==> src/rtl/fifo_ctrl_if.sv <==
// Bundle of the request, threshold, memory-control and status signals that
// connect the requesting lane logic to the FIFO controller.
interface fifo_ctrl_if #(
    parameter int unsigned ADDR_WIDTH = 3
);
    // Requests and configuration from the lane logic
    logic                  push;
    logic                  pop;
    logic [ADDR_WIDTH:0]   thr_almost_full;
    logic [ADDR_WIDTH:0]   thr_almost_empty;
    logic                  err_clear;

    // Memory control towards the dual-port memory
    logic                  write_enable;
    logic [ADDR_WIDTH-1:0] write_addr;
    logic                  read_enable;
    logic [ADDR_WIDTH-1:0] read_addr;

    // Status back to the lane logic
    logic                  pop_valid;
    logic [ADDR_WIDTH:0]   count;
    logic                  full;
    logic                  empty;
    logic                  almost_full;
    logic                  almost_empty;
    logic                  overflow_err;
    logic                  underflow_err;
    logic                  ctrl_ready;

    // Requesting side: issues push/pop and observes status
    modport master (
        output push, pop, thr_almost_full, thr_almost_empty, err_clear,
        input  write_enable, write_addr, read_enable, read_addr,
        input  pop_valid, count, full, empty, almost_full, almost_empty,
        input  overflow_err, underflow_err, ctrl_ready
    );

    // Controller side
    modport slave (
        input  push, pop, thr_almost_full, thr_almost_empty, err_clear,
        output write_enable, write_addr, read_enable, read_addr,
        output pop_valid, count, full, empty, almost_full, almost_empty,
        output overflow_err, underflow_err, ctrl_ready
    );
endinterface

==> src/rtl/fifo_ctrl.sv <==
// Pointer, occupancy and flag controller sequencing a 2**ADDR_WIDTH-entry
// dual-port memory as a synchronous FIFO. Carries no data itself; it owns
// the memory addresses/enables and reports occupancy, thresholds and errors.
module fifo_ctrl #(
    parameter int unsigned ADDR_WIDTH = 3,
    parameter int unsigned AF_DEFAULT = 6,
    parameter int unsigned AE_DEFAULT = 2
) (
    input  logic         clk,
    input  logic         reset_L,
    fifo_ctrl_if.slave   bus
);
    localparam int unsigned DEPTH = 2 ** ADDR_WIDTH;
    localparam int unsigned CW    = ADDR_WIDTH + 1;

    localparam logic [CW-1:0]         COUNT_FULL = CW'(DEPTH);
    localparam logic [CW-1:0]         COUNT_ONE  = CW'(1);
    localparam logic [ADDR_WIDTH-1:0] PTR_ONE    = ADDR_WIDTH'(1);
    localparam logic [CW-1:0]         AF_RESET   = CW'(AF_DEFAULT);
    localparam logic [CW-1:0]         AE_RESET   = CW'(AE_DEFAULT);

    typedef enum logic {
        S_INIT,
        S_ACTIVE
    } state_t;

    state_t                state;
    logic                  ready_q;
    logic [CW-1:0]         thr_af;
    logic [CW-1:0]         thr_ae;

    logic [ADDR_WIDTH-1:0] wr_ptr;
    logic [ADDR_WIDTH-1:0] rd_ptr;
    logic [CW-1:0]         count_q;
    logic                  pop_valid_q;
    logic                  overflow_q;
    logic                  underflow_q;

    logic                  active;
    logic                  is_full;
    logic                  is_empty;
    logic                  pop_ok;
    logic                  push_ok;
    logic                  push_reject;
    logic                  pop_reject;

    // Accept decisions from registered occupancy and the current requests
    always_comb begin
        active      = (state == S_ACTIVE);
        is_full     = (count_q == COUNT_FULL);
        is_empty    = (count_q == '0);
        pop_ok      = active & bus.pop & ~is_empty;
        // a push into a full FIFO is safe when a pop frees the slot in the
        // same cycle: the memory returns the old word on a same-address R/W
        push_ok     = active & bus.push & (~is_full | pop_ok);
        push_reject = active & bus.push & ~push_ok;
        pop_reject  = active & bus.pop  & ~pop_ok;
    end

    // Two-state sequencer: one INIT clock latches thresholds, then ACTIVE
    always_ff @(posedge clk or negedge reset_L) begin
        if (!reset_L) begin
            state   <= S_INIT;
            ready_q <= 1'b0;
            thr_af  <= AF_RESET;
            thr_ae  <= AE_RESET;
        end else begin
            case (state)
                S_INIT: begin
                    thr_af  <= bus.thr_almost_full;
                    thr_ae  <= bus.thr_almost_empty;
                    state   <= S_ACTIVE;
                    ready_q <= 1'b1;
                end
                S_ACTIVE: begin
                    state   <= S_ACTIVE;
                    ready_q <= 1'b1;
                end
                default: begin
                    state   <= S_INIT;
                    ready_q <= 1'b0;
                end
            endcase
        end
    end

    // Write/read pointers advance once per accepted operation, wrapping naturally
    always_ff @(posedge clk or negedge reset_L) begin
        if (!reset_L) begin
            wr_ptr <= '0;
            rd_ptr <= '0;
        end else begin
            if (push_ok) begin
                wr_ptr <= wr_ptr + PTR_ONE;
            end
            if (pop_ok) begin
                rd_ptr <= rd_ptr + PTR_ONE;
            end
        end
    end

    // Occupancy: net change of accepted push minus accepted pop
    always_ff @(posedge clk or negedge reset_L) begin
        if (!reset_L) begin
            count_q <= '0;
        end else begin
            case ({push_ok, pop_ok})
                2'b10:   count_q <= count_q + COUNT_ONE;
                2'b01:   count_q <= count_q - COUNT_ONE;
                default: count_q <= count_q;
            endcase
        end
    end

    // Read data is valid the cycle after an accepted pop (memory read latency)
    always_ff @(posedge clk or negedge reset_L) begin
        if (!reset_L) begin
            pop_valid_q <= 1'b0;
        end else begin
            pop_valid_q <= pop_ok;
        end
    end

    // Sticky errors: a new rejection takes priority over a same-cycle clear
    always_ff @(posedge clk or negedge reset_L) begin
        if (!reset_L) begin
            overflow_q  <= 1'b0;
            underflow_q <= 1'b0;
        end else begin
            if (push_reject) begin
                overflow_q <= 1'b1;
            end else if (bus.err_clear) begin
                overflow_q <= 1'b0;
            end
            if (pop_reject) begin
                underflow_q <= 1'b1;
            end else if (bus.err_clear) begin
                underflow_q <= 1'b0;
            end
        end
    end

    // Memory control and status decodes
    always_comb begin
        bus.write_enable  = push_ok;
        bus.write_addr    = wr_ptr;
        bus.read_enable   = pop_ok;
        bus.read_addr     = rd_ptr;
        bus.pop_valid     = pop_valid_q;
        bus.count         = count_q;
        bus.full          = is_full;
        bus.empty         = is_empty;
        bus.almost_full   = (count_q >= thr_af);
        bus.almost_empty  = (count_q <= thr_ae);
        bus.overflow_err  = overflow_q;
        bus.underflow_err = underflow_q;
        bus.ctrl_ready    = ready_q;
    end
endmodule

==> src/flat_wrapper.sv <==
// flat-port wrapper written by rule: the top's interface ports become plain ports
module fifo_ctrl_flat 
#(
    parameter int unsigned ADDR_WIDTH = 3,
    parameter int unsigned AF_DEFAULT = 6,
    parameter int unsigned AE_DEFAULT = 2
)
  (clk, reset_L, bus_push, bus_pop, bus_thr_almost_full, bus_thr_almost_empty, bus_err_clear, bus_write_enable, bus_write_addr, bus_read_enable, bus_read_addr, bus_pop_valid, bus_count, bus_full, bus_empty, bus_almost_full, bus_almost_empty, bus_overflow_err, bus_underflow_err, bus_ctrl_ready);
  fifo_ctrl_if #(.ADDR_WIDTH(ADDR_WIDTH)) bus_i ();
  input  logic clk;
  input  logic reset_L;
  input wire logic [$bits(bus_i.push)-1:0] bus_push;
  input wire logic [$bits(bus_i.pop)-1:0] bus_pop;
  input wire logic [$bits(bus_i.thr_almost_full)-1:0] bus_thr_almost_full;
  input wire logic [$bits(bus_i.thr_almost_empty)-1:0] bus_thr_almost_empty;
  input wire logic [$bits(bus_i.err_clear)-1:0] bus_err_clear;
  output wire logic [$bits(bus_i.write_enable)-1:0] bus_write_enable;
  output wire logic [$bits(bus_i.write_addr)-1:0] bus_write_addr;
  output wire logic [$bits(bus_i.read_enable)-1:0] bus_read_enable;
  output wire logic [$bits(bus_i.read_addr)-1:0] bus_read_addr;
  output wire logic [$bits(bus_i.pop_valid)-1:0] bus_pop_valid;
  output wire logic [$bits(bus_i.count)-1:0] bus_count;
  output wire logic [$bits(bus_i.full)-1:0] bus_full;
  output wire logic [$bits(bus_i.empty)-1:0] bus_empty;
  output wire logic [$bits(bus_i.almost_full)-1:0] bus_almost_full;
  output wire logic [$bits(bus_i.almost_empty)-1:0] bus_almost_empty;
  output wire logic [$bits(bus_i.overflow_err)-1:0] bus_overflow_err;
  output wire logic [$bits(bus_i.underflow_err)-1:0] bus_underflow_err;
  output wire logic [$bits(bus_i.ctrl_ready)-1:0] bus_ctrl_ready;
  assign bus_i.push = bus_push;
  assign bus_i.pop = bus_pop;
  assign bus_i.thr_almost_full = bus_thr_almost_full;
  assign bus_i.thr_almost_empty = bus_thr_almost_empty;
  assign bus_i.err_clear = bus_err_clear;
  assign bus_write_enable = bus_i.write_enable;
  assign bus_write_addr = bus_i.write_addr;
  assign bus_read_enable = bus_i.read_enable;
  assign bus_read_addr = bus_i.read_addr;
  assign bus_pop_valid = bus_i.pop_valid;
  assign bus_count = bus_i.count;
  assign bus_full = bus_i.full;
  assign bus_empty = bus_i.empty;
  assign bus_almost_full = bus_i.almost_full;
  assign bus_almost_empty = bus_i.almost_empty;
  assign bus_overflow_err = bus_i.overflow_err;
  assign bus_underflow_err = bus_i.underflow_err;
  assign bus_ctrl_ready = bus_i.ctrl_ready;
  fifo_ctrl #(.ADDR_WIDTH(ADDR_WIDTH), .AF_DEFAULT(AF_DEFAULT), .AE_DEFAULT(AE_DEFAULT)) u_core (.clk(clk), .reset_L(reset_L), .bus(bus_i));
endmodule
==> config.mk <==
export PLATFORM = asap7
export DESIGN_NAME = fifo_ctrl_flat
export DESIGN_NICKNAME = d
export VERILOG_FILES = /design/src/rtl/fifo_ctrl_if.sv /design/src/rtl/fifo_ctrl.sv /design/src/flat_wrapper.sv
export SDC_FILE = /design/constraint.sdc
export NUM_CORES = 1
export LEC_CHECK = 0
export BUFFER_PORTS_ARGS = -buffer_cell BUFx2_ASAP7_75t_R
export CELL_PAD_IN_SITES_DETAIL_PLACEMENT = 1
export CELL_PAD_IN_SITES_GLOBAL_PLACEMENT = 1
export CORE_ASPECT_RATIO = 2
export CORE_MARGIN = 1.2
export CORE_UTILIZATION = 41
export CORNER = BC
export CTS_BUF_LIST = BUFx4_ASAP7_75t_R
export DETAILED_ROUTE_END_ITERATION = 16
export MAX_ROUTING_LAYER = M5
export PLACE_DENSITY_LB_ADDON = 0.1
export SYNTH_ARGS = -nofsm -noshare
export SYNTH_HDL_FRONTEND = slang
export SYNTH_SLANG_ARGS = --single-unit
export TNS_END_PERCENT = 20
==> constraint.sdc <==
# times in ps, capacitances in fF
create_clock -name clk -period 320 [get_ports clk]
set_clock_uncertainty 20 [all_clocks]
set_input_delay 48 -clock clk [delete_from_list [all_inputs] [get_ports clk]]
set_output_delay 48 -clock clk [all_outputs]
set_load 2 [all_outputs]
==> asap7_excerpts/config.mk <==
# From asap7/config.mk (excerpt)
# The design's config.mk overrides what is set with ?=.
export DONT_USE_CELLS          = *x1p*_ASAP7* *xp*_ASAP7*
export DONT_USE_CELLS          += SDF* ICG*
export IO_PLACER_H             ?= M4
export IO_PLACER_V             ?= M5
export MIN_ROUTING_LAYER       ?= M2
export MIN_CLK_ROUTING_LAYER   ?= M4
export MAX_ROUTING_LAYER       ?= M7
==> asap7_excerpts/tech.lef <==
# From asap7/lef/asap7_tech_1x_201209.lef (excerpt)
LAYER M1
  TYPE ROUTING ;
  DIRECTION VERTICAL ;
  PITCH 0.036 ;
  WIDTH 0.018 ;
END M1
LAYER M2
  TYPE ROUTING ;
  DIRECTION HORIZONTAL ;
  WIDTH 0.018 ;
  PITCH 0.045 0.036 ;
END M2
LAYER M3
  TYPE ROUTING ;
  DIRECTION VERTICAL ;
  PITCH 0.036 ;
  WIDTH 0.018 ;
END M3
LAYER M4
  TYPE ROUTING ;
  DIRECTION HORIZONTAL ;
  PITCH 0.048 ;
  WIDTH 0.024 ;
END M4
LAYER M5
  TYPE ROUTING ;
  DIRECTION VERTICAL ;
  PITCH 0.048 ;
  WIDTH 0.024 ;
END M5
LAYER M6
  TYPE ROUTING ;
  DIRECTION HORIZONTAL ;
  PITCH 0.064 ;
  WIDTH 0.032 ;
END M6
LAYER M7
  TYPE ROUTING ;
  DIRECTION VERTICAL ;
  PITCH 0.064 ;
  WIDTH 0.032 ;
  TYPE ROUTING ;
  DIRECTION VERTICAL ;
END M7
# From asap7/lef/asap7sc7p5t_28_R_1x_220121a.lef (excerpt)
SITE asap7sc7p5t
  CLASS CORE ;
  SIZE 0.054 BY 0.270 ;
END asap7sc7p5t
==> asap7_excerpts/setRC.tcl <==
# From asap7/setRC.tcl (excerpt)
# kohm/um and fF/um, for estimates until the routed wires are extracted.
set_layer_rc -layer M2 -resistance 4.62311E-02 -capacitance 1.84542E-01
set_layer_rc -layer M3 -resistance 3.63251E-02 -capacitance 1.53955E-01
set_layer_rc -layer M4 -resistance 2.03083E-02 -capacitance 1.89434E-01
set_layer_rc -layer M5 -resistance 1.93005E-02 -capacitance 1.71593E-01
set_layer_rc -layer M6 -resistance 1.18619E-02 -capacitance 1.76146E-01
set_layer_rc -layer M7 -resistance 1.25311E-02 -capacitance 1.47030E-01
set_wire_rc -signal -resistance 3.23151E-02 -capacitance 1.73323E-01
set_wire_rc -clock -resistance 5.13971E-02 -capacitance 1.44549E-01
==> asap7_excerpts/cells.lib <==
/* An excerpt, not the whole library; the values are those that the flow read. It holds, for a
   selection of cell families, the type with the most total area after synthesis (run 1). It also
   covers part of the worst setup path after synthesis (run 1). Delay tables are given for some arcs
   of that path. Of an arc's conditions, only those that set its delay on the path are kept. Further
   tables are examples, with their first few index points only. All files have the units and
   conditions of the first. Other cells, attributes and tables are omitted. */
/* asap7/lib/NLDM/asap7sc7p5t_AO_RVT_FF_nldm_211120.lib.gz */
library (asap7sc7p5t_AO_RVT_FF_nldm_211120) {
  delay_model : table_lookup;
  capacitive_load_unit (1,ff);
  leakage_power_unit : "1pW";
  time_unit : "1ps";
  voltage_unit : "1V";
  input_threshold_pct_fall : 50;
  input_threshold_pct_rise : 50;
  nom_temperature : 0;
  nom_voltage : 0.77;
  output_threshold_pct_fall : 50;
  output_threshold_pct_rise : 50;
  slew_lower_threshold_pct_fall : 10;
  slew_lower_threshold_pct_rise : 10;
  slew_upper_threshold_pct_fall : 90;
  slew_upper_threshold_pct_rise : 90;
  operating_conditions (PVT_0P77V_0C) {
    process : 1;
    temperature : 0;
    voltage : 0.77;
  }
  cell (AO21x1_ASAP7_75t_R) {
    area : 0.08748;
    leakage_power () {
      value : 82.0151;
    }
    pin (Y) {
      direction : output;
      function : "(A1 * A2) + (B)";
    }
    pin (A1) {
      direction : input;
      capacitance : 0.620008;
    }
    pin (A2) {
      direction : input;
      capacitance : 0.634173;
    }
    pin (B) {
      direction : input;
      capacitance : 0.634463;
    }
  }
}
/* asap7/lib/NLDM/asap7sc7p5t_INVBUF_RVT_FF_nldm_220122.lib.gz */
library (asap7sc7p5t_INVBUF_RVT_FF_nldm_211120) {
  lu_table_template (delay_template_7x7_x1) {
    variable_1 : input_net_transition;
    variable_2 : total_output_net_capacitance;
  }
  cell (INVx1_ASAP7_75t_R) {
    area : 0.04374;
    leakage_power () {
      value : 32.6162;
    }
    pin (Y) {
      direction : output;
      function : "!A";
      timing () {
        related_pin : "A";
        timing_sense : negative_unate;
        timing_type : combinational;
        cell_rise (delay_template_7x7_x1) {
          index_1 ("5, 10, 20, 40, 80, 160, 320");
          index_2 ("0.72, 1.44, 2.88, 5.76, 11.52, 23.04, 46.08");
          values ( \
            "5.14806, 7.10554, 10.9386, 18.4988, 33.611, 63.8098, 124.057", \
            "6.61307, 8.77241, 12.5882, 20.1878, 35.2695, 65.3812, 125.717", \
            "8.68634, 11.5546, 16.0743, 23.6779, 38.7117, 68.7532, 129.057", \
            "11.5826, 15.3862, 21.4407, 30.6086, 45.8807, 76.0423, 136.01", \
            "15.5679, 20.7902, 28.861, 41.2033, 59.6935, 89.9615, 149.886", \
            "21.3729, 28.3053, 39.0587, 55.8996, 80.5968, 117.616, 178.899", \
            "30.1036, 39.2435, 53.6985, 75.924, 109.691, 159.007, 233.942" \
          );
        }
      }
    }
    pin (A) {
      direction : input;
      capacitance : 0.683716;
    }
  }
}
/* asap7/lib/NLDM/asap7sc7p5t_SIMPLE_RVT_FF_nldm_211120.lib.gz */
library (asap7sc7p5t_SIMPLE_RVT_FF_nldm_250407) {
  lu_table_template (delay_template_7x7) {
    variable_1 : input_net_transition;
    variable_2 : total_output_net_capacitance;
  }
  cell (MAJx2_ASAP7_75t_R) {
    area : 0.13122;
    cell_leakage_power : 132.383;
    leakage_power () {
      value : 132.383;
    }
    pin (Y) {
      direction : output;
      function : "(A * B) + (A * C) + (B * C)";
    }
    pin (A) {
      direction : input;
      capacitance : 0.660089;
    }
    pin (B) {
      direction : input;
      capacitance : 1.2507;
    }
    pin (C) {
      direction : input;
      capacitance : 1.07706;
    }
  }
  cell (OR3x2_ASAP7_75t_R) {
    area : 0.10206;
    pin (Y) {
      direction : output;
      function : "(A) + (B) + (C)";
      timing () {
        related_pin : "C";
        timing_sense : positive_unate;
        timing_type : combinational;
        cell_fall (delay_template_7x7) {
          index_1 ("5, 10, 20, 40, 80, 160, 320");
          index_2 ("1.44, 2.88, 5.76, 11.52, 23.04, 46.08, 92.16");
          values ( \
            "24.4282, 27.352, 32.0677, 39.999, 54.1627, 81.231, 134.858", \
            "25.3237, 28.2422, 32.9567, 40.8896, 55.0685, 82.1443, 135.765", \
            "27.023, 29.9376, 34.6591, 42.5824, 56.7753, 83.8553, 137.487", \
            "29.9781, 32.9546, 37.7433, 45.7129, 59.8987, 86.976, 140.602", \
            "34.5943, 37.6557, 42.5685, 50.7063, 65.0995, 92.2696, 145.905", \
            "42.199, 45.4343, 50.6399, 58.895, 73.4605, 100.756, 154.493", \
            "55.0278, 58.5305, 64.044, 72.8799, 87.8003, 115.302, 169.005" \
          );
        }
      }
    }
    pin (A) {
      direction : input;
      capacitance : 0.654571;
    }
    pin (B) {
      direction : input;
      capacitance : 0.613134;
    }
    pin (C) {
      direction : input;
      capacitance : 0.643408;
    }
  }
  cell (XNOR2x1_ASAP7_75t_R) {
    area : 0.17496;
    pin (Y) {
      direction : output;
      function : "(A * B) + (!A * !B)";
      timing () {
        related_pin : "B";
        timing_sense : positive_unate;
        timing_type : combinational;
        when : "A";
        cell_rise (delay_template_7x7) {
          index_1 ("5, 10, 20, 40, 80, 160, 320");
          index_2 ("0.72, 1.44, 2.88, 5.76, 11.52, 23.04, 46.08");
          values ( \
            "14.3222, 15.7682, 18.2231, 22.494, 30.3464, 45.5787, 75.8628", \
            "15.2475, 16.6891, 19.1478, 23.4367, 31.2991, 46.5346, 76.8268", \
            "16.9695, 18.4264, 20.9045, 25.2026, 33.086, 48.3294, 78.6228", \
            "19.5197, 21.0044, 23.5344, 27.9265, 35.9312, 51.2158, 81.4997", \
            "23.2016, 24.7284, 27.3424, 31.7906, 39.8175, 55.2088, 85.5677", \
            "27.9449, 29.6063, 32.3423, 36.9622, 45.0867, 60.4646, 90.863", \
            "33.4665, 35.3585, 38.4442, 43.3694, 51.7756, 67.3256, 97.8166" \
          );
        }
      }
    }
    pin (A) {
      direction : input;
      capacitance : 1.68122;
    }
    pin (B) {
      direction : input;
      capacitance : 1.69924;
    }
  }
  cell (XNOR2x2_ASAP7_75t_R) {
    area : 0.16038;
    cell_leakage_power : 154.365;
    leakage_power () {
      value : 154.365;
    }
    pin (Y) {
      direction : output;
      function : "(A * B) + (!A * !B)";
    }
    pin (A) {
      direction : input;
      capacitance : 1.08224;
    }
    pin (B) {
      direction : input;
      capacitance : 1.01434;
    }
  }
}
/* asap7/lib/NLDM/asap7sc7p5t_SEQ_RVT_FF_nldm_220123.lib */
library (asap7sc7p5t_SEQ_RVT_FF_nldm_220123) {
  power_lut_template (passive_power_template_7x1) {
    variable_1 : input_transition_time;
  }
  cell (DFFASRHQNx1_ASAP7_75t_R) {
    area : 0.37908;
    leakage_power () {
      value : 190.671;
    }
    pin (QN) {
      direction : output;
      function : "IQN";
    }
    pin (CLK) {
      direction : input;
      capacitance : 0.503152;
      internal_power () {
        when : "(!D * !RESETN * !SETN * !QN)";
        rise_power (passive_power_template_7x1) {
          index_1 ("5, 10");
          values ( \
            "0.3345, 0.32966" \
          );
        }
      }
    }
    pin (D) {
      direction : input;
      capacitance : 0.623429;
    }
    pin (RESETN) {
      direction : input;
      capacitance : 0.802909;
    }
    pin (SETN) {
      direction : input;
      capacitance : 1.16446;
    }
    ff (IQN,IQNN) {
      clear : "!SETN";
      clocked_on : "CLK";
      next_state : "!D";
      preset : "!RESETN";
    }
  }
}
The excerpt's cells in the synthesized netlist (run 1)
cells by type
  cell              number  area (sq um)
  DFFASRHQNx1       22      8.340
  INVx1             23      1.006
  XNOR2x2           6       0.962
  AO21x1            9       0.787
  MAJx2             6       0.787
  XNOR2x1           2       0.350
  OR3x2             1       0.102
  other types (20)  53      5.030
  all cells         122     17.365

Slew, load and delay along the worst setup path after synthesis (run 1)
OpenSTA, ideal clock, no wires.

launch
  path type = reg-to-reg
  launch clock arrival = 0.0 ps

arc by arc
  cell         pins       transitions   input slew (ps)  output load (fF)  cell delay (ps)  output arrival (ps)
  DFFASRHQNx1  CLK -> QN  rise -> fall  0.0              1.09              37.0             37.0
  BUFx4f       A -> Y     fall -> fall  16.8             6.53              19.2             56.2
  AND4x1       D -> Y     fall -> fall  11.6             0.69              14.1             70.3
  BUFx3        A -> Y     fall -> fall  6.3              3.79              15.1             85.4
  OR3x2        C -> Y     fall -> fall  9.6              3.99              30.0             115.4
  NOR2x1       B -> Y     fall -> rise  17.0             1.65              11.8             127.2
  FAx1         CI -> CON  rise -> fall  15.5             1.92              19.1             146.3
  INVx1        A -> Y     fall -> rise  31.6             1.26              12.9             159.2
  AND3x1       C -> Y     rise -> rise  15.6             0.65              18.2             177.4
  OA21x2       A2 -> Y    rise -> rise  9.0              0.65              14.9             192.3
  OA21x2       A2 -> Y    rise -> rise  6.8              1.68              16.2             208.5
  XNOR2x1      B -> Y     rise -> rise  10.3             0.62              15.1             223.6

at the end point
  arrival = 223.6 ps
  required time = 284.9 ps
  setup slack = 61.3 ps

==> impl_summary.txt, run 1 <==
----------------------------------------------------
[Run status]
  Status ... completed

[Routing]
  Detail-routed via count per cell ... 5.008
  1st-pass router iterations ... 2
  Antenna violation net count after detailed routing ... 0
  Detail Route M3 WL ... 220 um
  Number of design rule violations left after detail routing ... 0
  Routed length per placed instance ... 1.532 um
  Total routed wire length on the M2 layer ... 111 um
  Via count ... 1242
  Total length of routed M4 wires ... 23 um
  First DRT Iteration DRCs ... 36
  Sum of routed wire length over all layers ... 380 um

[Floorplanning]
  Count of boundary I/O pins ... 33
  Die outline area ... 81.23 sq um
  Effective utilization at floorplan ... 42.97%
  Die height ... 11.60 um
  Area of the core ... 40.42 sq um
  Row count ... 33
  Die X ... 7.001 um

[Logic synthesis]
  Seq cells post-synth ... 22
  Area share of the largest cell type after synthesis ... 48.03%
  Mapped Avg Cell Area ... 0.1423 sq um
  Mapped cell area ... 17.37 sq um
  Unique cell type count in the Yosys netlist ... 27
  Cell type with the largest total area after synthesis ... DFFASRHQNx1
  Post-synthesis sequential area ratio ... 48.03%
  Main area contributors after synthesis ... DFFASRHQNx1, INVx1, XNOR2x2, AO21x1, MAJx2
  Cell count after synthesis ... 122
  Number of warnings printed during yosys synthesis ... 1

[CTS]
  H-tree level count ... 1
  Clock input transition at the sequential cells of the worst setup and hold paths ... 18 ps
  Largest buffer count on any clock path ... 2
  Skew-Pair Late Insertion Delay ... 40 ps
  Post-CTS sizing ... 0
  CTS buffer count ... 3
  Buffer type at the clock tree root ... BUFx4
  TritonCTS clock tree ... done
  Clock sinks ... 22

[Timing]
  Number of failing setup endpoints in the final timing report ... 0
  RSZ-0062 raised after global routing ... false
  Final hold vios ... 0
  Worst path setup slack after routing ... 32.76 ps
  Portion of the clock cycle consumed by the worst path in the final layout ... 89.76%
  TNS Setup ... 0 ps
  Final critical path time including I/O delays and setup ... 287.2 ps
  Max Clock Freq ... 3481 MHz
  Actual slew at the worst max-slew pin ... 76.68 ps
  Slew margin rel. ... 76.04%
  Fin. max-slew vios ... 0

[Critical path]
  Critical path start-end classification ... flop to output pin
  Critical Path End Type ... output pin
  WP data arrival ... 219 ps
  Critical path launch point type ... flop
  Required time of the critical path ... 252 ps
  Critical path peak fanout ... 7

[GRT]
  Overall global routing resource usage ... 7.941%
  Vias in the first global route ... 1306
  Pin count of the biggest net entering global routing ... 23
  Global-route wire length before repair ... 623 um
  GRT Residual Overflow ... 0

[Finish]
  Number of antenna diodes ... 0
  Layout-stage area growth over the synthesis result ... 32.49%
  Proportion of layout cells with a drive suffix above 1 ... 38.46%
  Post-route cell area ... 23.01 sq um
  Utilization after layout ... 56.93%
  Final net count ... 197
  Most common cell after layout, fill and taps aside ... BUFx2
  Highest-count cells in the layout ignoring fill and taps ... BUFx2, INVx1, TIEHIx1

[Pwr]
  Leakage power ... 10.84 nW
  Worst IR drop on VDD ... 4779 uV
  PD cells ... 19710 nW/um^2

[Placed design]
  DP Area ... 22.21 sq um
  HPWL reported at the end of detailed placement ... 310.1 um
  Quantity of I/O buffers inserted on ports ... 32
  Placement Setup Slack ... 54.37 ps
  Routability congestion estimate from global placement ... 0.5607

[Worst hold path]
  Class of the tightest hold or removal check ... input port to flop

[Run]
  Max Cap Viol ... 0

----------------------------------------------------
## where the power goes
group	leakage (nW)	total (mW)	internal, mW	switching (mW)
clock network	0.261	0.0566	0.0237	0.0329
logic	8.01	0.235	0.120	0.115
registers	2.56	0.162	0.134	0.0278
## registers in the layout (all words and copies together) (netlist names)
signal / count
u_core.bus.count: 4
u_core.bus.read_addr: 3
u_core.bus.write_addr: 3
u_core.bus.pop_valid: 1
u_core.bus.underflow_err: 1
u_core.active: 1
u_core.bus.overflow_err: 1
u_core.thr_ae: 4
u_core.thr_af: 4
## synthesized netlist by cell type
master       count
INVx1           23
DFFASRHQNx1     22
AO21x1           9
NOR2x1           8
MAJx2            6
XNOR2x2          6
NAND2x1          5
OR3x1            5
AND2x2           4
AND3x1           4
OA21x2           4
BUFx3            3
AND4x1           2
AO32x1           2
AOI21x1          2
BUFx2            2
BUFx4f           2
INVx2            2
OR2x2            2
XNOR2x1          2
AND5x1           1
FAx1             1
NAND3x1          1
OR3x2            1
OR4x1            1
OR5x1            1
TIEHIx1          1
## critical path, cell delays in order (launching register included)
cell         delay, ps
DFFASRHQNx1         61
INVx1               31
NAND2x1             11
MAJx2               22
MAJx2               20
MAJx2               19
BUFx2               15
## per-layer routing
layer,vias up,share of wire (%),GRT usage (%)
M7,-,0,-
M6,0,0,-
M5,0,6.3,3.214
M4,22,6.1,1.573
M3,62,58,14.21
M2,684,29,10.35
M1,474,-,-
## worst paths after layout
check,start,end,slack [ps],cells after the start
worst max-delay path,u_core.bus.count[0],bus_almost_empty,33,6
worst min-delay path,bus_err_clear,u_core.bus.overflow_err,4,3
worst max register to register,u_core.bus.count[1],u_core.bus.count[2],51,9
worst min register to register,u_core.bus.read_addr[2],u_core.bus.read_addr[2],23,2
max in group asynchronous,reset_L,u_core.thr_ae[1],233,2
min in group asynchronous,reset_L,u_core.bus.read_addr[2],8,2
## per-stage QoR
step | hold slack (ps) | instances | power, mW
after global placement | 22.02 | 238 | 0.3968
final | 4.374 | 248 | 0.4535
after detailed placement | 23.71 | 238 | 0.4004
after global routing | 1.666 | 248 | 0.4722
after CTS | 3.553 | 248 | 0.4578
after floorplan | 2.208 | 144 | 0.3484
## cell type report
type | instances | area (sq um)
fill | 329 | 17.41
clock buffer | 3 | 0.3062
multi-input combinational | 67 | 7.217
tap | 66 | 1.925
clock inverter | 1 | 0.05832
inverter | 25 | 1.123
timing repair buffer | 41 | 3.033
tie | 23 | 1.006
sequential | 22 | 8.340
## logic make-up after synthesis
| logic type | share of synthesized area [%] |
|---|---|
| other | 0.2519 |
| buffers and inverters | 10.16 |
| AO/OA/AOI/OAI | 9.572 |
| AND/OR/NAND/NOR | 18.72 |
| adder cells (fa/ha/maj) | 5.709 |
| flip-flops | 48.03 |
| XOR/XNOR | 7.557 |
## what timing repair did
| item | in CTS | in global routing |
|---|---|---|
| setup buffers | 0 | 0 |
| endpoints found under the hold margin | 24 | 0 |
| hold buffers | 6 | 0 |
Power figures use the tool's default switching activity.
==> inputs of run 2 (changes only) <==
--- a/config.mk
+++ b/config.mk
@@ -10,12 +10,14 @@
 export CELL_PAD_IN_SITES_GLOBAL_PLACEMENT = 1
 export CORE_ASPECT_RATIO = 2
 export CORE_MARGIN = 1.2
-export CORE_UTILIZATION = 41
+export CORE_UTILIZATION = 44
 export CORNER = BC
 export CTS_BUF_LIST = BUFx4_ASAP7_75t_R
 export DETAILED_ROUTE_END_ITERATION = 16
 export MAX_ROUTING_LAYER = M5
 export PLACE_DENSITY_LB_ADDON = 0.1
+export REMOVE_ABC_BUFFERS = 1
+export SLEW_MARGIN = 20
 export SYNTH_ARGS = -nofsm -noshare
 export SYNTH_HDL_FRONTEND = slang
 export SYNTH_SLANG_ARGS = --single-unit
==> impl_summary.txt, run 2 (synthesized netlist as in run 1, its figures left out) <==
----------------------------------------------------
[Finish]
  Proportion of layout cells with a drive suffix above 1 ... 38.46%
  Layout-stage area growth over the synthesis result ... 32.24%
  Fill count ... 304
  Post-route cell area ... 22.96 sq um
  Final net count ... 197
  Number of antenna diodes ... 0
  Footprint of the flip-flops and latches ... 8.340 sq um
  Area of the multi-input gates ... 7.217 sq um
  Most common cell after layout, fill and taps aside ... BUFx2
  Highest-count cells in the layout ignoring fill and taps ... BUFx2, INVx1, TIEHIx1

[Pwr]
  Share of power burned in combinational logic ... 51.6%
  Overall power of the completed layout ... 0.4536 mW
  Leakage power ... 10.85 nW
  P_int ... 0.2782 mW
  Portion of total power attributed to the clock network ... 12.7%
  Sequential cell fraction of total power ... 35.7%
  PD cells ... 19750 nW/um^2
  Sw power ... 0.1754 mW
  Share of total power consumed by net switching ... 38.67%
  Worst IR drop on VDD ... 4624 uV

[Timing]
  Final hold vios ... 0
  TNS Setup ... 0 ps
  Final critical path time including I/O delays and setup ... 285.3 ps
  Number of failing setup endpoints in the final timing report ... 0
  Max Clock Freq ... 3505 MHz
  RSZ-0062 raised after global routing ... false
  Slew margin rel. ... 76.73%
  Portion of the clock cycle consumed by the worst path in the final layout ... 89.15%
  Fin. max-slew vios ... 0
  Worst path setup slack after routing ... 34.71 ps
  Actual slew at the worst max-slew pin ... 74.46 ps

[CTS]
  CTS buffer count ... 3
  Buffer type at the clock tree root ... BUFx4
  Number of hold-repair buffers added at the cts stage ... 5
  Post-CTS sizing ... 0
  Clock input transition at the sequential cells of the worst setup and hold paths ... 18 ps
  Clock sinks ... 22
  H-tree level count ... 1
  Largest buffer count on any clock path ... 2
  Post-CTS Setup Bufs ... 0
  Skew-Pair Late Insertion Delay ... 40 ps
  TritonCTS clock tree ... done

[Routing]
  Detail Route M3 WL ... 195 um
  Total length of routed M4 wires ... 21 um
  Antenna violation net count after detailed routing ... 0
  Sum of routed wire length over all layers ... 343 um
  Detail-routed via count per cell ... 4.947
  First DRT Iteration DRCs ... 38
  Number of design rule violations left after detail routing ... 0
  Via count ... 1217
  Routed length per placed instance ... 1.394 um
  1st-pass router iterations ... 2
  Total routed wire length on the M2 layer ... 111 um

[Placed design]
  HPWL reported at the end of detailed placement ... 284.7 um
  Quantity of I/O buffers inserted on ports ... 32
  Routability congestion estimate from global placement ... 0.5102
  Placement Setup Slack ... 53.95 ps
  DP Area ... 22.15 sq um

[Critical path]
  Critical path peak fanout ... 7
  Critical path start-end classification ... flop to output pin
  Critical Path End Type ... output pin
  Critical path launch point type ... flop
  WP data arrival ... 217 ps
  Required time of the critical path ... 252 ps

[Floorplanning]
  Die height ... 11.28 um
  Area of the core ... 37.79 sq um
  Die X ... 6.842 um
  Effective utilization at floorplan ... 45.95%
  Count of boundary I/O pins ... 33
  Row count ... 32
  Die outline area ... 77.21 sq um

[Run]
  Max Cap Viol ... 0

[Worst hold path]
  Class of the tightest hold or removal check ... input port to flop

[GRT]
  Vias in the first global route ... 1312
  GRT Residual Overflow ... 0
  Overall global routing resource usage ... 7.593%
  Global-route wire length before repair ... 583 um
  Pin count of the biggest net entering global routing ... 23

[Run status]
  Status ... completed

----------------------------------------------------
==> run 2: changes by cell type in the layout (fill, tap and decap cells not counted) <==
cell / before / now
INVx2: 3 / 2
INVx3: 0 / 1
==> run 2: final cells by class <==
| cell class | instances | area share, % |
|---|---|---|
| Sequential cell | 22 | 36.32 |
| Multi-Input combinational cell | 67 | 31.43 |
| Timing Repair Buffer | 41 | 13.21 |
| Tap cell | 64 | 8.127 |
| Inverter | 25 | 4.889 |
| Tie cell | 23 | 4.381 |
| Clock buffer | 3 | 1.333 |
| Clock inverter | 1 | 0.3175 |
==> run 2: per-layer routing <==
layer	track usage, %	vias to the layer above	part of all wire, %
M4	1.573	18	6.1
M2	10.47	662	32
M1	-	474	-
M6	-	0	0
M7	-	-	0
M3	13.57	63	57
M5	2.492	0	4.4
==> run 2: critical path, cell delays in order (launching register included) <==
cell         delay (ps)
DFFASRHQNx1          61
INVx1                30
NAND2x1              11
MAJx2                21
MAJx2                20
MAJx2                19
BUFx2                15
==> run 2: power groups by stage <==
stage	Sequential, mW	Clock, mW	Combinational (mW)
4_1_cts	0.163	0.0584	0.237
6_report	0.162	0.0574	0.234
3_3_place_gp	0.164	0	0.232
2_1_floorplan	0.171	0	0.158
5_1_grt	0.164	0.0622	0.246
3_5_place_dp	0.165	0	0.235
==> run 2: final timing paths <==
| path | from | end | slack [ps] | depth (start not counted) |
|---|---|---|---|---|
| worst max-delay path | u_core.bus.count[0] | bus_almost_empty | 35 | 6 |
| worst min-delay path | bus_err_clear | u_core.bus.overflow_err | 3 | 3 |
| worst max register to register | u_core.bus.count[1] | u_core.bus.count[2] | 51 | 9 |
| worst min register to register | u_core.bus.read_addr[2] | u_core.bus.read_addr[2] | 24 | 2 |
| max in group asynchronous | reset_L | u_core.thr_af[1] | 234 | 2 |
| min in group asynchronous | reset_L | u_core.bus.write_addr[1] | 8 | 2 |
==> run 2: through the flow <==
step | instances | hold slack (ps) | util (%)
after global routing | 246 | 2.625 | 60.76
after CTS | 245 | 0.4188 | 60.57
after global placement | 236 | 21.90 | 58.60
after floorplan | 137 | 2.208 | -
after detailed placement | 236 | 24.22 | 58.60
final | 246 | 2.938 | 60.76
==> inputs of run 3 (changes only) <==
--- a/config.mk
+++ b/config.mk
@@ -5,6 +5,7 @@
 export SDC_FILE = /design/constraint.sdc
 export NUM_CORES = 1
 export LEC_CHECK = 0
+export ABC_AREA = 1
 export BUFFER_PORTS_ARGS = -buffer_cell BUFx2_ASAP7_75t_R
 export CELL_PAD_IN_SITES_DETAIL_PLACEMENT = 1
 export CELL_PAD_IN_SITES_GLOBAL_PLACEMENT = 1
@@ -21,4 +22,3 @@
 export SYNTH_ARGS = -nofsm -noshare
 export SYNTH_HDL_FRONTEND = slang
 export SYNTH_SLANG_ARGS = --single-unit
-export TNS_END_PERCENT = 20
==> impl_summary.txt, run 3 <==
----------------------------------------------------
[Routing]
  Via count ... 1222
  Total length of routed M4 wires ... 24 um
  First DRT Iteration DRCs ... 8
  Detail Route M3 WL ... 229 um
  Detail-routed via count per cell ... 4.811
  Number of design rule violations left after detail routing ... 0
  Total routed wire length on the M2 layer ... 106 um
  Routed length per placed instance ... 1.488 um
  Sum of routed wire length over all layers ... 378 um
  1st-pass router iterations ... 4
  Antenna violation net count after detailed routing ... 0

[Finish]
  Final net count ... 203
  Area of the multi-input gates ... 8.486 sq um
  Proportion of layout cells with a drive suffix above 1 ... 37.23%
  Fill count ... 326
  Number of antenna diodes ... 0
  Highest-count cells in the layout ignoring fill and taps ... BUFx2, TIEHIx1, INVx1, DFFASRHQNx1, NOR2x1
  Footprint of the flip-flops and latches ... 8.340 sq um
  Layout-stage area growth over the synthesis result ... 32.12%
  Most common cell after layout, fill and taps aside ... BUFx2

[Critical path]
  WP depth ... 6
  Required time of the critical path ... 252 ps
  Crit-path slowest cell ... DFFASRHQNx1
  Longest individual stage delay on the worst path ... 65 ps
  Critical path start-end classification ... flop to output pin
  Critical path launch point type ... flop
  WP data arrival ... 222 ps
  Critical path peak fanout ... 6
  Top delay family on crit path ... flip-flops
  List of cells traversed by the critical path ... INVx1, OR2x2, MAJx2, AO21x1, AO21x1, BUFx2
  Most repeated library cell on the critical path ... AO21x1
  Buffers & Inverters on Critical Path ... 2
  Critical Path End Type ... output pin
  Worst reg2reg path depth ... 8

[Pwr]
  Worst IR drop on VDD ... 4843 uV
  Leakage power ... 11.01 nW
  Overall power of the completed layout ... 0.5045 mW
  Sw power ... 0.2172 mW
  PD cells ... 20770 nW/um^2
  P_int ... 0.2873 mW
  Share of total power consumed by net switching ... 43.05%
  Portion of total power attributed to the clock network ... 11.2%
  Sequential cell fraction of total power ... 34.3%
  Share of power burned in combinational logic ... 54.4%

[Run status]
  Status ... completed

[Floorplanning]
  Effective utilization at floorplan ... 46.04%
  Area of the core ... 39.93 sq um
  Row count ... 33
  Count of boundary I/O pins ... 33
  Die outline area ... 80.43 sq um
  Die height ... 11.54 um
  Die X ... 6.970 um

[CTS]
  Clock input transition at the sequential cells of the worst setup and hold paths ... 19 ps
  Buffer type at the clock tree root ... BUFx4
  Clock sinks ... 22
  CTS buffer count ... 3
  H-tree level count ... 1
  Largest buffer count on any clock path ... 2
  Skew-Pair Late Insertion Delay ... 40 ps
  TritonCTS clock tree ... done

[Logic synthesis]
  Main area contributors after synthesis ... DFFASRHQNx1, XOR2x2, NOR2x1, INVx1, AO21x1
  Main combinational cell family by area after synthesis ... simple AND/OR/NAND/NOR gates
  Unique cell type count in the Yosys netlist ... 29
  Post-synthesis async set-or-reset flop share ... 100.0%
  Prevailing post-synth register cell ... DFFASRHQNx1
  Simple-gate area share of the yosys netlist ... 19.27%
  Cell type with the largest total area after synthesis ... DFFASRHQNx1
  Number of warnings printed during yosys synthesis ... 1
  Compound-cell area share of the yosys netlist ... 14.67%
  Cell count after synthesis ... 124
  Post-synthesis sequential area ratio ... 45.36%
  Seq cells post-synth ... 22
  Mapped cell area ... 18.39 sq um
  Mapped Avg Cell Area ... 0.1483 sq um
  Area share of fa/ha/maj cells after synthesis ... 2.538%
  Synth top cells by count ... DFFASRHQNx1, INVx1, NOR2x1
  XOR/XNOR Fraction of Synth Area ... 9.675%
  Area share of the largest cell type after synthesis ... 45.36%

[Timing]
  Final hold vios ... 0
  Slew margin rel. ... 76.38%
  RSZ-0062 raised after global routing ... false
  WHS ... 4.157 ps
  Portion of the clock cycle consumed by the worst path in the final layout ... 90.57%
  Max Clock Freq ... 3451 MHz
  TNS Setup ... 0 ps
  Actual slew at the worst max-slew pin ... 75.58 ps
  Final critical path time including I/O delays and setup ... 289.8 ps
  Fin. max-slew vios ... 0
  Number of failing setup endpoints in the final timing report ... 0

[Placed design]
  Quantity of I/O buffers inserted on ports ... 32
  HPWL reported at the end of detailed placement ... 310.3 um
  Routability congestion estimate from global placement ... 0.5068

[GRT]
  GRT Residual Overflow ... 0
  Vias in the first global route ... 1329
  Global-route wire length before repair ... 620 um
  Overall global routing resource usage ... 8.043%
  Pin count of the biggest net entering global routing ... 23

[Worst hold path]
  Class of the tightest hold or removal check ... input port to flop
  Cell depth of the worst min-delay path ... 3

[Run]
  Max Cap Viol ... 0

----------------------------------------------------
## run 3: cell count changes in the layout (fill, tap and decap cells not counted), sizes merged, moves of 5 or more
cell,change
NAND2,+5
XOR2,+11
XNOR2,-8
OAI21,+5
OR3,-5
NOR2,+9
## run 3: per-stage QoR
| step | area, sq um | cells | util (%) | setup WS (ps) |
|---|---|---|---|---|
| 3_5_place_dp | 23.27 | 241 | 58.27 | 64.04 |
| 4_1_cts | 24.29 | 254 | 60.83 | 29.31 |
| 6_report | 24.29 | 254 | 60.83 | 30.19 |
| 2_1_floorplan | 18.92 | 142 | - | 53.38 |
| 5_1_grt | 24.29 | 254 | 60.83 | 22.96 |
| 3_3_place_gp | 23.27 | 241 | 58.27 | 71.06 |
## run 3: logic make-up after synthesis
kind of cell             count (synthesis)
AO/OA/AOI/OAI                           25
XOR/XNOR                                11
adder cells (fa/ha/maj)                  3
buffers and inverters                   28
flip-flops                              22
other                                    1
AND/OR/NAND/NOR                         34
## run 3: power by group through the flow
stage                     logic (mW)  registers, mW  clock network, mW
after floorplan                0.207          0.173                  0
after global placement         0.269          0.175                  0
after detailed placement       0.275          0.176                  0
after CTS                      0.279          0.174             0.0579
after global routing           0.289          0.176             0.0608
final                          0.275          0.173             0.0567
## run 3: tightest hold or removal path, delay by kind of cell
family | cells | cell delay [ps]
AO/OA/AOI/OAI | 1 | 14
buffers and inverters | 2 | 15
## run 3: what timing repair did
action,4_1_cts,5_1_grt
hold buffers,9,0
gates resized for setup,0,0
endpoints found under the hold margin,27,0
setup buffers,0,0
## run 3: final timing paths
path / from / endpoint / slack, ps
worst max-delay path: u_core.bus.count[0] / bus_almost_full / 30
worst min-delay path: bus_err_clear / u_core.bus.overflow_err / 4
worst max register to register: u_core.bus.count[0] / u_core.bus.count[2] / 61
worst min register to register: u_core.bus.overflow_err / u_core.bus.overflow_err / 27
max in group asynchronous: reset_L / u_core.thr_ae[1] / 233
min in group asynchronous: reset_L / u_core.thr_af[3] / 8
## run 3: metal layers
layer / track usage (%) / vias up / part of all wire, %
M7: - / - / 0
M6: - / 0 / 0
M5: 2.840 / 0 / 4.8
M4: 1.796 / 19 / 6.3
M3: 15.40 / 54 / 61
M2: 9.324 / 668 / 28
M1: - / 481 / -
## run 3: area by class of cell
class	instances	share of cell area (%)
flip-flops and latches	22	34.33
multi-input cells	73	34.93
clock inverters	1	0.2401
clock buffers	3	1.261
well taps	66	7.923
tie cells	23	4.142
inverters	24	4.502
repair buffers	42	12.67
